`src/rtl/swu_frame_sequencer.sv`:
```
// Frame-level handshake sequencer around a sliding-window unit: gates input and
// output streams per frame, pulses the window unit's reset between frames.
module swu_frame_sequencer #(
  parameter int SIMD          = 1,
  parameter int MMV           = 2,
  parameter int IFMChannels   = 2,
  parameter int IFMWidth      = 8,
  parameter int IFMHeight     = 8,
  parameter int KERNEL_WIDTH  = 3,
  parameter int KERNEL_HEIGHT = 3,
  parameter int OFMWidth      = 6,
  parameter int OFMHeight     = 6,
  parameter int RESET_CYCLES  = 2
) (
  input  logic        clk,
  input  logic        resetn,
  input  logic        enable,
  input  logic        s_tvalid,
  output logic        s_tready,
  output logic        swu_in_tvalid,
  input  logic        swu_in_tready,
  input  logic        swu_out_tvalid,
  output logic        swu_out_tready,
  output logic        m_tvalid,
  input  logic        m_tready,
  output logic        swu_resetn,
  output logic        frame_done,
  output logic [15:0] frame_count,
  output logic        busy,
  output logic        protocol_err
);

  localparam int IN_WORDS  = IFMHeight * IFMWidth * IFMChannels / (SIMD * MMV);
  localparam int OUT_WORDS = OFMHeight * OFMWidth * KERNEL_HEIGHT * KERNEL_WIDTH * IFMChannels / SIMD;
  localparam int IN_W      = $clog2(IN_WORDS + 1);
  localparam int OUT_W     = $clog2(OUT_WORDS + 1);
  localparam int RC_W      = $clog2(RESET_CYCLES + 1);

  localparam logic [IN_W-1:0]  IN_LAST  = IN_W'(IN_WORDS - 1);
  localparam logic [IN_W-1:0]  IN_ONE   = IN_W'(1);
  localparam logic [OUT_W-1:0] OUT_LAST = OUT_W'(OUT_WORDS - 1);
  localparam logic [OUT_W-1:0] OUT_ONE  = OUT_W'(1);
  localparam logic [RC_W-1:0]  RC_LAST  = RC_W'(RESET_CYCLES - 1);
  localparam logic [RC_W-1:0]  RC_ONE   = RC_W'(1);

  typedef enum logic [1:0] {
    IDLE  = 2'd0,
    RUN   = 2'd1,
    DRAIN = 2'd2,
    FLUSH = 2'd3
  } state_t;

  state_t           state_r, state_next_s;
  logic [IN_W-1:0]  in_cnt_r;
  logic [OUT_W-1:0] out_cnt_r;
  logic [RC_W-1:0]  rst_cnt_r;
  logic [15:0]      frame_count_r;
  logic             frame_done_r, swu_resetn_r, protocol_err_r;

  logic in_open_s, out_open_s, in_acc_s, out_acc_s;
  logic in_last_s, out_last_s, flush_last_s, flush_entry_s, err_s;

  assign in_open_s     = (state_r == RUN);
  assign out_open_s    = (state_r == RUN) || (state_r == DRAIN);
  assign in_acc_s      = in_open_s & s_tvalid & swu_in_tready;
  assign out_acc_s     = out_open_s & swu_out_tvalid & m_tready;
  assign in_last_s     = in_acc_s & (in_cnt_r == IN_LAST);
  assign out_last_s    = out_acc_s & (out_cnt_r == OUT_LAST);
  assign flush_last_s  = (rst_cnt_r == RC_LAST);
  assign flush_entry_s = (state_next_s == FLUSH) && (state_r != FLUSH);

  // Handshake gating is purely combinational so no latency is added on any path.
  assign swu_in_tvalid  = in_open_s & s_tvalid;
  assign s_tready       = in_open_s & swu_in_tready;
  assign m_tvalid       = out_open_s & swu_out_tvalid;
  assign swu_out_tready = out_open_s & m_tready;

  assign swu_resetn   = swu_resetn_r;
  assign frame_done   = frame_done_r;
  assign frame_count  = frame_count_r;
  assign protocol_err = protocol_err_r;
  assign busy         = (state_r != IDLE);

  // Next-state decode; finishing outputs while inputs are still short flags an error.
  always_comb begin
    state_next_s = state_r;
    err_s        = 1'b0;
    case (state_r)
      IDLE: begin
        if (enable) state_next_s = RUN;
        else        state_next_s = IDLE;
      end
      RUN: begin
        if (out_last_s && !in_last_s) begin
          state_next_s = FLUSH;
          err_s        = 1'b1;
        end else if (out_last_s) begin
          state_next_s = FLUSH;
        end else if (in_last_s) begin
          state_next_s = DRAIN;
        end else begin
          state_next_s = RUN;
        end
      end
      DRAIN: begin
        if (out_last_s) state_next_s = FLUSH;
        else            state_next_s = DRAIN;
      end
      FLUSH: begin
        if (flush_last_s) state_next_s = enable ? RUN : IDLE;
        else              state_next_s = FLUSH;
      end
      default: state_next_s = IDLE;
    endcase
  end

  // State, counters and registered status outputs.
  always_ff @(posedge clk) begin
    if (!resetn) begin
      state_r        <= IDLE;
      in_cnt_r       <= '0;
      out_cnt_r      <= '0;
      rst_cnt_r      <= '0;
      frame_count_r  <= 16'd0;
      frame_done_r   <= 1'b0;
      swu_resetn_r   <= 1'b0;
      protocol_err_r <= 1'b0;
    end else begin
      state_r      <= state_next_s;
      frame_done_r <= flush_entry_s;
      swu_resetn_r <= (state_next_s != FLUSH);
      if (flush_entry_s) begin
        in_cnt_r      <= '0;
        out_cnt_r     <= '0;
        frame_count_r <= frame_count_r + 16'd1;
      end else begin
        if (in_acc_s)  in_cnt_r  <= in_cnt_r + IN_ONE;
        if (out_acc_s) out_cnt_r <= out_cnt_r + OUT_ONE;
      end
      // Counts cycles spent in FLUSH; cleared on any other state.
      if ((state_r == FLUSH) && (state_next_s == FLUSH)) rst_cnt_r <= rst_cnt_r + RC_ONE;
      else                                                rst_cnt_r <= '0;
      if (err_s) protocol_err_r <= 1'b1;
    end
  end

endmodule

```
`config.mk`:
```
export PLATFORM = ihp-sg13g2
export DESIGN_NAME = swu_frame_sequencer
export DESIGN_NICKNAME = d
export VERILOG_FILES = /design/src/rtl/swu_frame_sequencer.sv
export SDC_FILE = /design/constraint.sdc
export NUM_CORES = 1
export LEC_CHECK = 0
export ABC_AREA = 1
export BUFFER_PORTS_ARGS = -buffer_cell sg13g2_buf_4
export CORE_ASPECT_RATIO = 0.75
export CORE_UTILIZATION = 35
export CTS_CLUSTER_SIZE = 5
export DETAILED_ROUTE_END_ITERATION = 7
export GPL_TIMING_DRIVEN = 0
export PLACE_DENSITY = 0.61
export SLEW_MARGIN = 30
export SYNTH_ARGS = -nofsm -noshare
export SYNTH_HDL_FRONTEND = slang
export SYNTH_SLANG_ARGS = --single-unit
```
`constraint.sdc`:
```
create_clock -name clk -period 1.6 [get_ports clk]
set_input_delay 0.32 -clock clk [delete_from_list [all_inputs] [get_ports clk]]
set_output_delay 0.32 -clock clk [all_outputs]
set_load 0.02 [all_outputs]
```
==> results of run 1 <==
Yosys cell counts (3+ instances only):
cell type	instances	area, µm²
inv_1	33	179.6
nor2_1	35	254.0
nand4_1	5	54.43
nand2_1	27	196.0
o21ai_1	4	36.29
nor2b_1	5	45.36
nor3_2	5	81.65
dfrbpq_1	40	1960
nor4_1	3	32.66
a21oi_1	15	136.1
xnor2_1	6	87.09
nand2_2	3	32.66
nor3_1	26	235.9
nand3_1	6	54.43
nor2_2	3	32.66
and2_1	3	27.22
final timing paths:
path / start / endpoint / cells past startpoint
worst min-delay path: resetn / state_r[0] / 2
worst max register to register: state_r[0] / frame_count[11] / 12
worst min register to register: rst_cnt_r[0] / rst_cnt_r[0] / 1
worst max-delay path: state_r[0] / frame_count[11] / 12
kinds of logic after synthesis:
| family | Yosys count | share of synthesized area, % |
|---|---|---|
| other | 1 | 0.2029 |
| buffers and inverters | 39 | 6.393 |
| DFF | 40 | 54.79 |
| and+or+nand+nor | 126 | 30.95 |
| AOI/OAI and AO/OA | 19 | 4.820 |
| xor gates and xnor gates | 7 | 2.841 |
critical path: stages (launching register included):
cell	delay (ns)
dfrbpq_2	0.20
xnor2_1	0.13
nor2_2	0.09
nand2_2	0.09
nor3_2	0.16
nand2_2	0.11
nor2_2	0.14
inv_4	0.05
nor3_2	0.14
nand2_2	0.09
inv_2	0.04
nor2_2	0.03
nor3_2	0.06
cell usage in the layout, fill, tap and decap left out, types with 3 or more instances in the layout:
cell type,count
nor2b_1,5
nand2_1,25
nor3_2,5
and2_1,3
nor4_1,3
nor3_1,26
o21ai_1,4
nand4_1,5
nand2_2,5
buf_4,39
nand3_1,6
xnor2_1,6
tiehi,40
nor2_2,4
dfrbpq_1,38
inv_1,32
a21oi_1,15
nor2_1,34
buf_1,15
routing by layer:
layer | wire (µm) | share of wire (%)
Metal5 | 0 | 0
Metal4 | 73 | 1.2
Metal3 | 2738 | 47
Metal2 | 3048 | 52
sequential cells by signal, summed over array words and instances (netlist names):
name          cells
frame_done        1
frame_count      16
swu_resetn        1
out_cnt_r        10
rst_cnt_r         2
protocol_err      1
state_r           2
in_cnt_r          7
what timing repair did:
action | CTS | global route
resized for setup | 2 | 6
endpoints found under the setup margin | 8 | 14
setup buffers | 1 | 10
pin swaps | 0 | 8
endpoints found under the hold margin | 0 | 0
final cells by class:
class | count | area, µm² | share of cell area, %
buffer | 3 | 23.59 | 0.5185
timing repair buffer | 44 | 538.9 | 11.85
tie | 40 | 290.3 | 6.382
inverter | 36 | 210.5 | 4.627
sequential | 40 | 1963 | 43.16
clock buffer | 9 | 130.6 | 2.872
multi-input combinational | 152 | 1392 | 30.59
per-stage QoR:
stage	total power (µW)	hold slack (ns)	cells	cell area (µm²)	TNS [ns]
2_1_floorplan	1414	0.2503	271	3859	0
3_3_place_gp	1444	0.2666	301	4295	-0.2078
3_5_place_dp	1446	0.2695	304	4316	-1.410
4_1_cts	1875	0.2415	314	4460	0
5_1_grt	1931	0.2286	324	4549	-0.02179
6_report	1864	0.2533	324	4549	0
power groups by stage:
| stage | sequential, µW | clock [µW] | combinational, µW |
|---|---|---|---|
| 2_1_floorplan | 1380 | 0 | 38.7 |
| 3_3_place_gp | 1380 | 0 | 68.2 |
| 3_5_place_dp | 1380 | 0 | 70.0 |
| 4_1_cts | 1360 | 446 | 70.4 |
| 5_1_grt | 1360 | 489 | 84.3 |
| 6_report | 1360 | 430 | 74.0 |
==> flow_summary.yaml, run 1 <==
pwr:
  power_density_nw_per_um2: 409.7
  p_leak_uw: 0.3322
  power.internal_uw: 1593
  p_switching_uw: 270.3
  p_clk_share_pct: 23.1
  vdd_drop_max_uv: 4181
  seqPwrFrac_pct: 73.0
  comb_power_share_pct: 4.0
  swShare_pct: 14.50
clock_network:
  root_buffer: "buf_4"
  clkLatencyLatePin_ns: 0.23
  cts_hold_repair.buffers: 0
  cts_buffers: 9
  tritoncts: "built"
  clk_path_buf_depth: 2
  cts_sinks: 40
  htree_levels: 3
  clkTransAtPathRegs_ns: 0.04
global_routing:
  grt_pass1_vias: 1627
  grt_antenna_before_repair: 0
  use_metal2_pct: 11.14
  gr-usage-metal3_pct: 7.800
  grt_use_metal4_pct: 0
  gr-total-overflow: 0
  grt-busiest-layer: "Metal2"
  grt_max_degree: 9
  grt_first_pass_wirelength_um: 9547
  grt_usage_pct: 4.638
die:
  core-area_um2: 9660
  start_util_pct: 37.02
  die_height_um: 122.5
  ios: 31
  die_area_um2: 18590
  die_w_um: 151.7
  nWellTaps: 0
  rows: 22
timing:
  fmax_ghz: 0.6854
  fin_crit_sh_pct: 91.18
  maxSlewViolCount: 0
  setup_ws_ns: 0.1411
  finalHoldViolations: 0
  tightest_slew_ns: 0.2866
  drv_fanout: 0
  setup_viol_count_final: 0
  slew_headroom_pct: 88.57
  min_period_ns: 1.459
  fin_skew_ns: 0.005495
finish:
  final_layout_size_suffix_gt1_share_pct: 18.83
  final_net_count: 333
  num-fill-cells: 607
  final_core_util_pct: 47.09
  area_growth_pct: 27.19
  antenna_cells: 0
route:
  routed_wirelength_um: 5859
  drtPass1Iterations: 4
  wire_per_inst_um: 18.08
  dr_total_vias: 1621
  route.detailed.drc: 0
  ant_nets: 0
  drt_iter0_markers: 89
  via_per_inst: 5.003
hold_path:
  min-delay-path-class: "in -> reg"
flow_run:
  maxCapViolations: 0
synth:
  yosysUniqueCellTypes: 25
  syn-mean-instance-area_um2: 15.41
  ys_seq_area_share_pct: 54.79
  synthFlopType: "dfrbpq_1"
  yosys_warnings: 1
  synth_cells: 232
  syn-cell-area_um2: 3576
  ys_seq_elements: 40
placement:
  dp_hpwl_um: 4617
  portBuffers: 30
  gp_congestion: 0.4671
  dpl_worst_slack_ns: -0.1863
setup_path:
  start_kind: "flop"
  criticalPathCategory: "reg -> reg"
  regToRegSetupSlack_ns: 0.14
  arrival_ns: 1.57
  cp.required_ns: 1.71
  endpoint_kind: "flop"
  critPathMaxFanout: 4
status:
  status: "complete, no violations"
Power figures use the tool's default switching activity.
==> run 2: changes to the inputs <==
--- a/config.mk
+++ b/config.mk
@@ -7,12 +7,15 @@
 export LEC_CHECK = 0
 export ABC_AREA = 1
 export BUFFER_PORTS_ARGS = -buffer_cell sg13g2_buf_4
+export CELL_PAD_IN_SITES_DETAIL_PLACEMENT = 0
+export CELL_PAD_IN_SITES_GLOBAL_PLACEMENT = 1
 export CORE_ASPECT_RATIO = 0.75
 export CORE_UTILIZATION = 35
+export CTS_CLUSTER_DIAMETER = 150
 export CTS_CLUSTER_SIZE = 5
 export DETAILED_ROUTE_END_ITERATION = 7
 export GPL_TIMING_DRIVEN = 0
-export PLACE_DENSITY = 0.61
+export PLACE_DENSITY = 0.73
 export SLEW_MARGIN = 30
 export SYNTH_ARGS = -nofsm -noshare
 export SYNTH_HDL_FRONTEND = slang
==> run 2 against run 1 <==
Effect of this change: core utilization shrank 0.49 points; via count shrank 4.3%; non-clock buffer count down 6; clock skew about the same; first-iteration DRC count decreased by 57%; register-to-register slack gained 0.03 ns; sequential share of layout area grew 0.37 points; critical endpoint unchanged; largest power group unchanged.
==> flow_summary.yaml, run 2 (same netlist as run 1, synthesis figures left out) <==
global_routing:
  grt_pass1_vias: 1671
  grt_max_degree: 9
  grt_antenna_before_repair: 0
  grt_usage_pct: 4.601
  gr-total-overflow: 0
  grt_first_pass_wirelength_um: 9741
pwr:
  p_total_uw: 1851
  vdd_drop_max_uv: 4008
  power_density_nw_per_um2: 411.1
  p_leak_uw: 0.3368
die:
  ios: 31
  core-area_um2: 9660
  die_area_um2: 18590
  nWellTaps: 0
  rows: 22
  start_util_pct: 37.02
  die_height_um: 122.5
  die_w_um: 151.7
route:
  drt_iter0_markers: 38
  wire_per_inst_um: 18.31
  drtPass1Iterations: 3
  route.detailed.drc: 0
  wl_metal3_um: 2898
  wl_metal4_um: 10
  routed_wirelength_um: 5824
  via_per_inst: 4.881
  ant_nets: 0
  wl_metal2_um: 2916
  dr_total_vias: 1552
setup_path:
  regToRegSetupSlack_ns: 0.17
  cpMaxStageDelayCell: "dfrbpq_1"
  cp_num_buf_inv: 2
  criticalPathCategory: "reg -> reg"
  arrival_ns: 1.52
  max_stage_delay_ns: 0.20
  critPathMaxFanout: 4
  endpoint_kind: "flop"
  start_kind: "flop"
  r2r-start: "state_r[0]"
  cp.required_ns: 1.69
  cp-startpoint: "state_r[0]"
  cp_top_family: "simple AND/OR/NAND/NOR gates"
  worstPathCellList: "xnor2_1, nor2_2, nand2_2, nor3_2, nand2_2, nor2_2, inv_4, nor3_2, nand2_2, inv_2, nor2_2, nor3_2"
timing:
  min_period_ns: 1.426
  slew_headroom_pct: 88.53
  rsz0062_at_grt: "no"
  fin_skew_ns: 0.005038
  maxSlewViolCount: 0
  fmax_ghz: 0.7011
  finalHoldViolations: 0
  fin_crit_sh_pct: 89.14
  drv_fanout: 0
  tightest_slew_ns: 0.2877
  setup_viol_count_final: 0
finish:
  final-seq-area_um2: 1960
  largest_register_ffs: 16
  area_growth_pct: 25.88
  fin_area_um2: 4502
  num-fill-cells: 596
  layout_common_cells: "dfrbpq_1 (40), tiehi (40), buf_4 (39)"
  antenna_cells: 0
  multiInputGateArea_um2: 1395
  final_net_count: 327
  final_layout_size_suffix_gt1_share_pct: 18.55
placement:
  placed_cell_area_um2: 4316
  gp_congestion: 0.4763
  dp_hpwl_um: 4644
  portBuffers: 30
hold_path:
  hp-start: "resetn"
  min-delay-path-class: "in -> reg"
clock_network:
  htree_levels: 3
  cts_sinks: 40
  clk_path_buf_depth: 2
  clkTransAtPathRegs_ns: 0.04
  cts_hold_repair.buffers: 0
  cts_buffers: 9
  clkLatencyLatePin_ns: 0.22
  tritoncts: "built"
  root_buffer: "buf_4"
status:
  status: "complete, no violations"
flow_run:
  maxCapViolations: 0
## run 2: area by class of cell
type                    count  share of cell area (%)
flip-flops and latches     40                   43.53
tie cells                  40                   6.449
plain buffers               3                  0.5240
clock buffers               9                   2.902
multi-input cells         152                   31.00
repair buffers             38                   11.00
inverters                  36                   4.595
## run 2: where the power goes
part / internal, µW / switching (µW) / total [µW]
Sequential: 1360 / 2.91 / 1360
Combinational: 27.7 / 42.5 / 70.3
Clock: 206 / 215 / 421
## run 2: final timing paths
| kind | endpoint | cells after the start |
|---|---|---|
| setup / recovery | frame_count[11] | 12 |
| hold / removal | state_r[0] | 2 |
| setup reg to reg | frame_count[11] | 12 |
| hold reg to reg | rst_cnt_r[1] | 1 |
## run 2: metal layers
layer	GRT usage, %	vias up	part of all wire, %
Metal3	8.688	2	50
Metal2	9.795	635	50
Metal1	-	915	-
Metal4	0	0	0.17
Metal5	0	-	0
## run 2: worst register-to-register path: cells and delay by family (launching register included)
| family | cells | stage delay (ns) |
|---|---|---|
| buffers and inverters | 2 | 0.10 |
| and+or+nand+nor | 9 | 0.85 |
| xor gates and xnor gates | 1 | 0.14 |
| DFF | 1 | 0.20 |
## run 2: what timing repair did
action,4_1_cts,5_1_grt
gates resized for setup,2,3
setup endpoints to repair,8,13
setup buffers,0,5
gates cloned,0,0
pin swaps,0,2
## run 2: stage by stage
stage               std cells  setup WS, ns  hold slack (ns)  utilization [%]  setup TNS (ns)
floorplan                 271        0.2501           0.2503                -               0
global placement          301      -0.01416           0.2639            44.46        -0.06415
detailed placement        304       -0.1334           0.2764            44.68         -0.9621
CTS                       313       0.02636           0.2482            46.09               0
global route              318      0.002682           0.2398            46.60               0
finish                    318        0.1737           0.2590            46.60               0
==> run 3: changes to the inputs <==
==> constraint.sdc (replaced) <==
create_clock -name clk -period 1.65 [get_ports clk]
set_input_delay 0.33 -clock clk [delete_from_list [all_inputs] [get_ports clk]]
set_output_delay 0.33 -clock clk [all_outputs]
set_load 0.02 [all_outputs]
==> run 3 against run 2 <==
Effect of this change: core utilization shrank 0.26 points; largest cell class unchanged; wire length fell by 0.41%; power decreased by 3.0%; largest power group unchanged; die area did not move; global-route usage unchanged; first-iteration DRC count is 2.6% lower; clock power down 3%; count of clock-buffer cells in the layout unchanged; critical path depth unchanged.
==> flow_summary.yaml, run 3 (same netlist as run 1, synthesis figures left out) <==
clock_network:
  cts_sinks: 40
  clkTransAtPathRegs_ns: 0.04
  cts_buffers: 9
  root_buffer: "buf_4"
  htree_levels: 3
  clk_path_buf_depth: 2
  clkLatencyLatePin_ns: 0.22
  cts_hold_repair.buffers: 0
  tritoncts: "built"
global_routing:
  grt_pass1_vias: 1673
  grt_max_degree: 9
  grt_usage_pct: 4.601
  grt_first_pass_wirelength_um: 9748
  grt_antenna_before_repair: 0
  gr-total-overflow: 0
die:
  start_util_pct: 37.02
  die_w_um: 151.7
  ios: 31
  rows: 22
  die_area_um2: 18590
  die_height_um: 122.5
  nWellTaps: 0
  core-area_um2: 9660
pwr:
  comb_power_share_pct: 3.8
  seqPwrFrac_pct: 73.4
  p_clk_share_pct: 22.8
  power.internal_uw: 1542
  p_switching_uw: 252.8
  power_density_nw_per_um2: 400.9
  p_total_uw: 1795
  swShare_pct: 14.09
  vdd_drop_max_uv: 3886
  p_leak_uw: 0.3384
timing:
  maxSlewViolCount: 0
  fin_crit_sh_pct: 87.43
  tns_ns: 0
  fin_skew_ns: 0.006170
  tightest_slew_ns: 0.2878
  fmax_ghz: 0.6932
  setup_viol_count_final: 0
  min_period_ns: 1.443
  drv_fanout: 0
  finalHoldViolations: 0
  slew_headroom_pct: 88.52
  rsz0062_at_grt: "no"
finish:
  final_net_count: 325
  area_growth_pct: 25.16
  final-seq-area_um2: 1960
  antenna_cells: 0
  largest_register_ffs: 16
  multiInputGateArea_um2: 1384
  layout_common_cells: "dfrbpq_1 (40), tiehi (40), buf_4 (39)"
  num-fill-cells: 598
  fin_area_um2: 4476
  final_layout_size_suffix_gt1_share_pct: 18.04
route:
  drtPass1Iterations: 2
  routed_wirelength_um: 5800
  wire_per_inst_um: 18.35
  route.detailed.drc: 0
  dr_total_vias: 1543
  ant_nets: 0
  drt_iter0_markers: 37
  via_per_inst: 4.883
setup_path:
  arrival_ns: 1.54
  start_kind: "flop"
  criticalPathCategory: "reg -> reg"
  critPathMaxFanout: 5
  worstPathCellList: "xnor2_1, nor2_2, nand2_2, nor3_2, nand2_2, nor2_2, inv_4, nor3_2, nand2_2, inv_2, nor2_2, nor3_2"
  cpMaxStageDelayCell: "dfrbpq_1"
  max_stage_delay_ns: 0.20
  cp.required_ns: 1.74
  cp_num_buf_inv: 2
  cp_top_family: "simple AND/OR/NAND/NOR gates"
  endpoint_kind: "flop"
placement:
  placed_cell_area_um2: 4316
  dp_hpwl_um: 4644
  portBuffers: 30
  gp_congestion: 0.4763
hold_path:
  min-delay-path-class: "in -> reg"
status:
  status: "complete, no violations"
flow_run:
  maxCapViolations: 0
-- run 3: cell types whose count changed in the layout (fill, tap and decap cells not counted), sizes merged --
cell	before	now
buf	50	48
-- run 3: routing by layer --
layer | wire length [µm] | share of wire [%] | up-vias | GRT usage [%]
Metal1 | - | - | 913 | -
Metal3 | 2873 | 50 | 0 | 8.688
Metal4 | 0 | 0 | 0 | 0
Metal2 | 2927 | 50 | 630 | 9.795
Metal5 | 0 | 0 | - | 0
-- run 3: power by group through the flow --
stage                     Combinational (µW)  Sequential, µW  Clock [µW]
after detailed placement                67.5            1330           0
after CTS                               67.8            1320         430
final                                   67.7            1320         409
after global placement                  65.5            1330           0
after floorplan                         37.6            1330           0
after global routing                    76.9            1320         466
-- run 3: layout make-up --
cell class / instances / area share, %
Buffer: 3 / 0.5270
Tie cell: 40 / 6.486
Inverter: 36 / 4.621
Sequential cell: 40 / 43.78
Clock buffer: 9 / 2.919
Multi-Input combinational cell: 152 / 30.93
Timing Repair Buffer: 36 / 10.74
-- run 3: path summary, 6_finish.rpt --
kind / start / end / slack [ns] / cells after the start
max: state_r[0] / frame_count[11] / 0.21 / 12
min: resetn / state_r[0] / 0.27 / 2
max reg2reg: state_r[0] / frame_count[11] / 0.21 / 12
min reg2reg: rst_cnt_r[1] / rst_cnt_r[1] / 0.29 / 1
-- run 3: through the flow --
stage	setup WS [ns]	hold WS, ns	util, %	std cells
after floorplan	0.2901	0.2503	-	271
after global placement	0.02584	0.2639	44.46	301
after detailed placement	-0.09339	0.2764	44.68	304
after CTS	0.02998	0.2582	46.07	313
after global routing	0.01485	0.2498	46.34	316
final	0.2073	0.2694	46.34	316
-- run 3: what timing repair did --
action	in CTS	in global routing
setup buffers	0	3
pin swaps	0	1
resized for setup	1	2
setup endpoints to repair	8	8
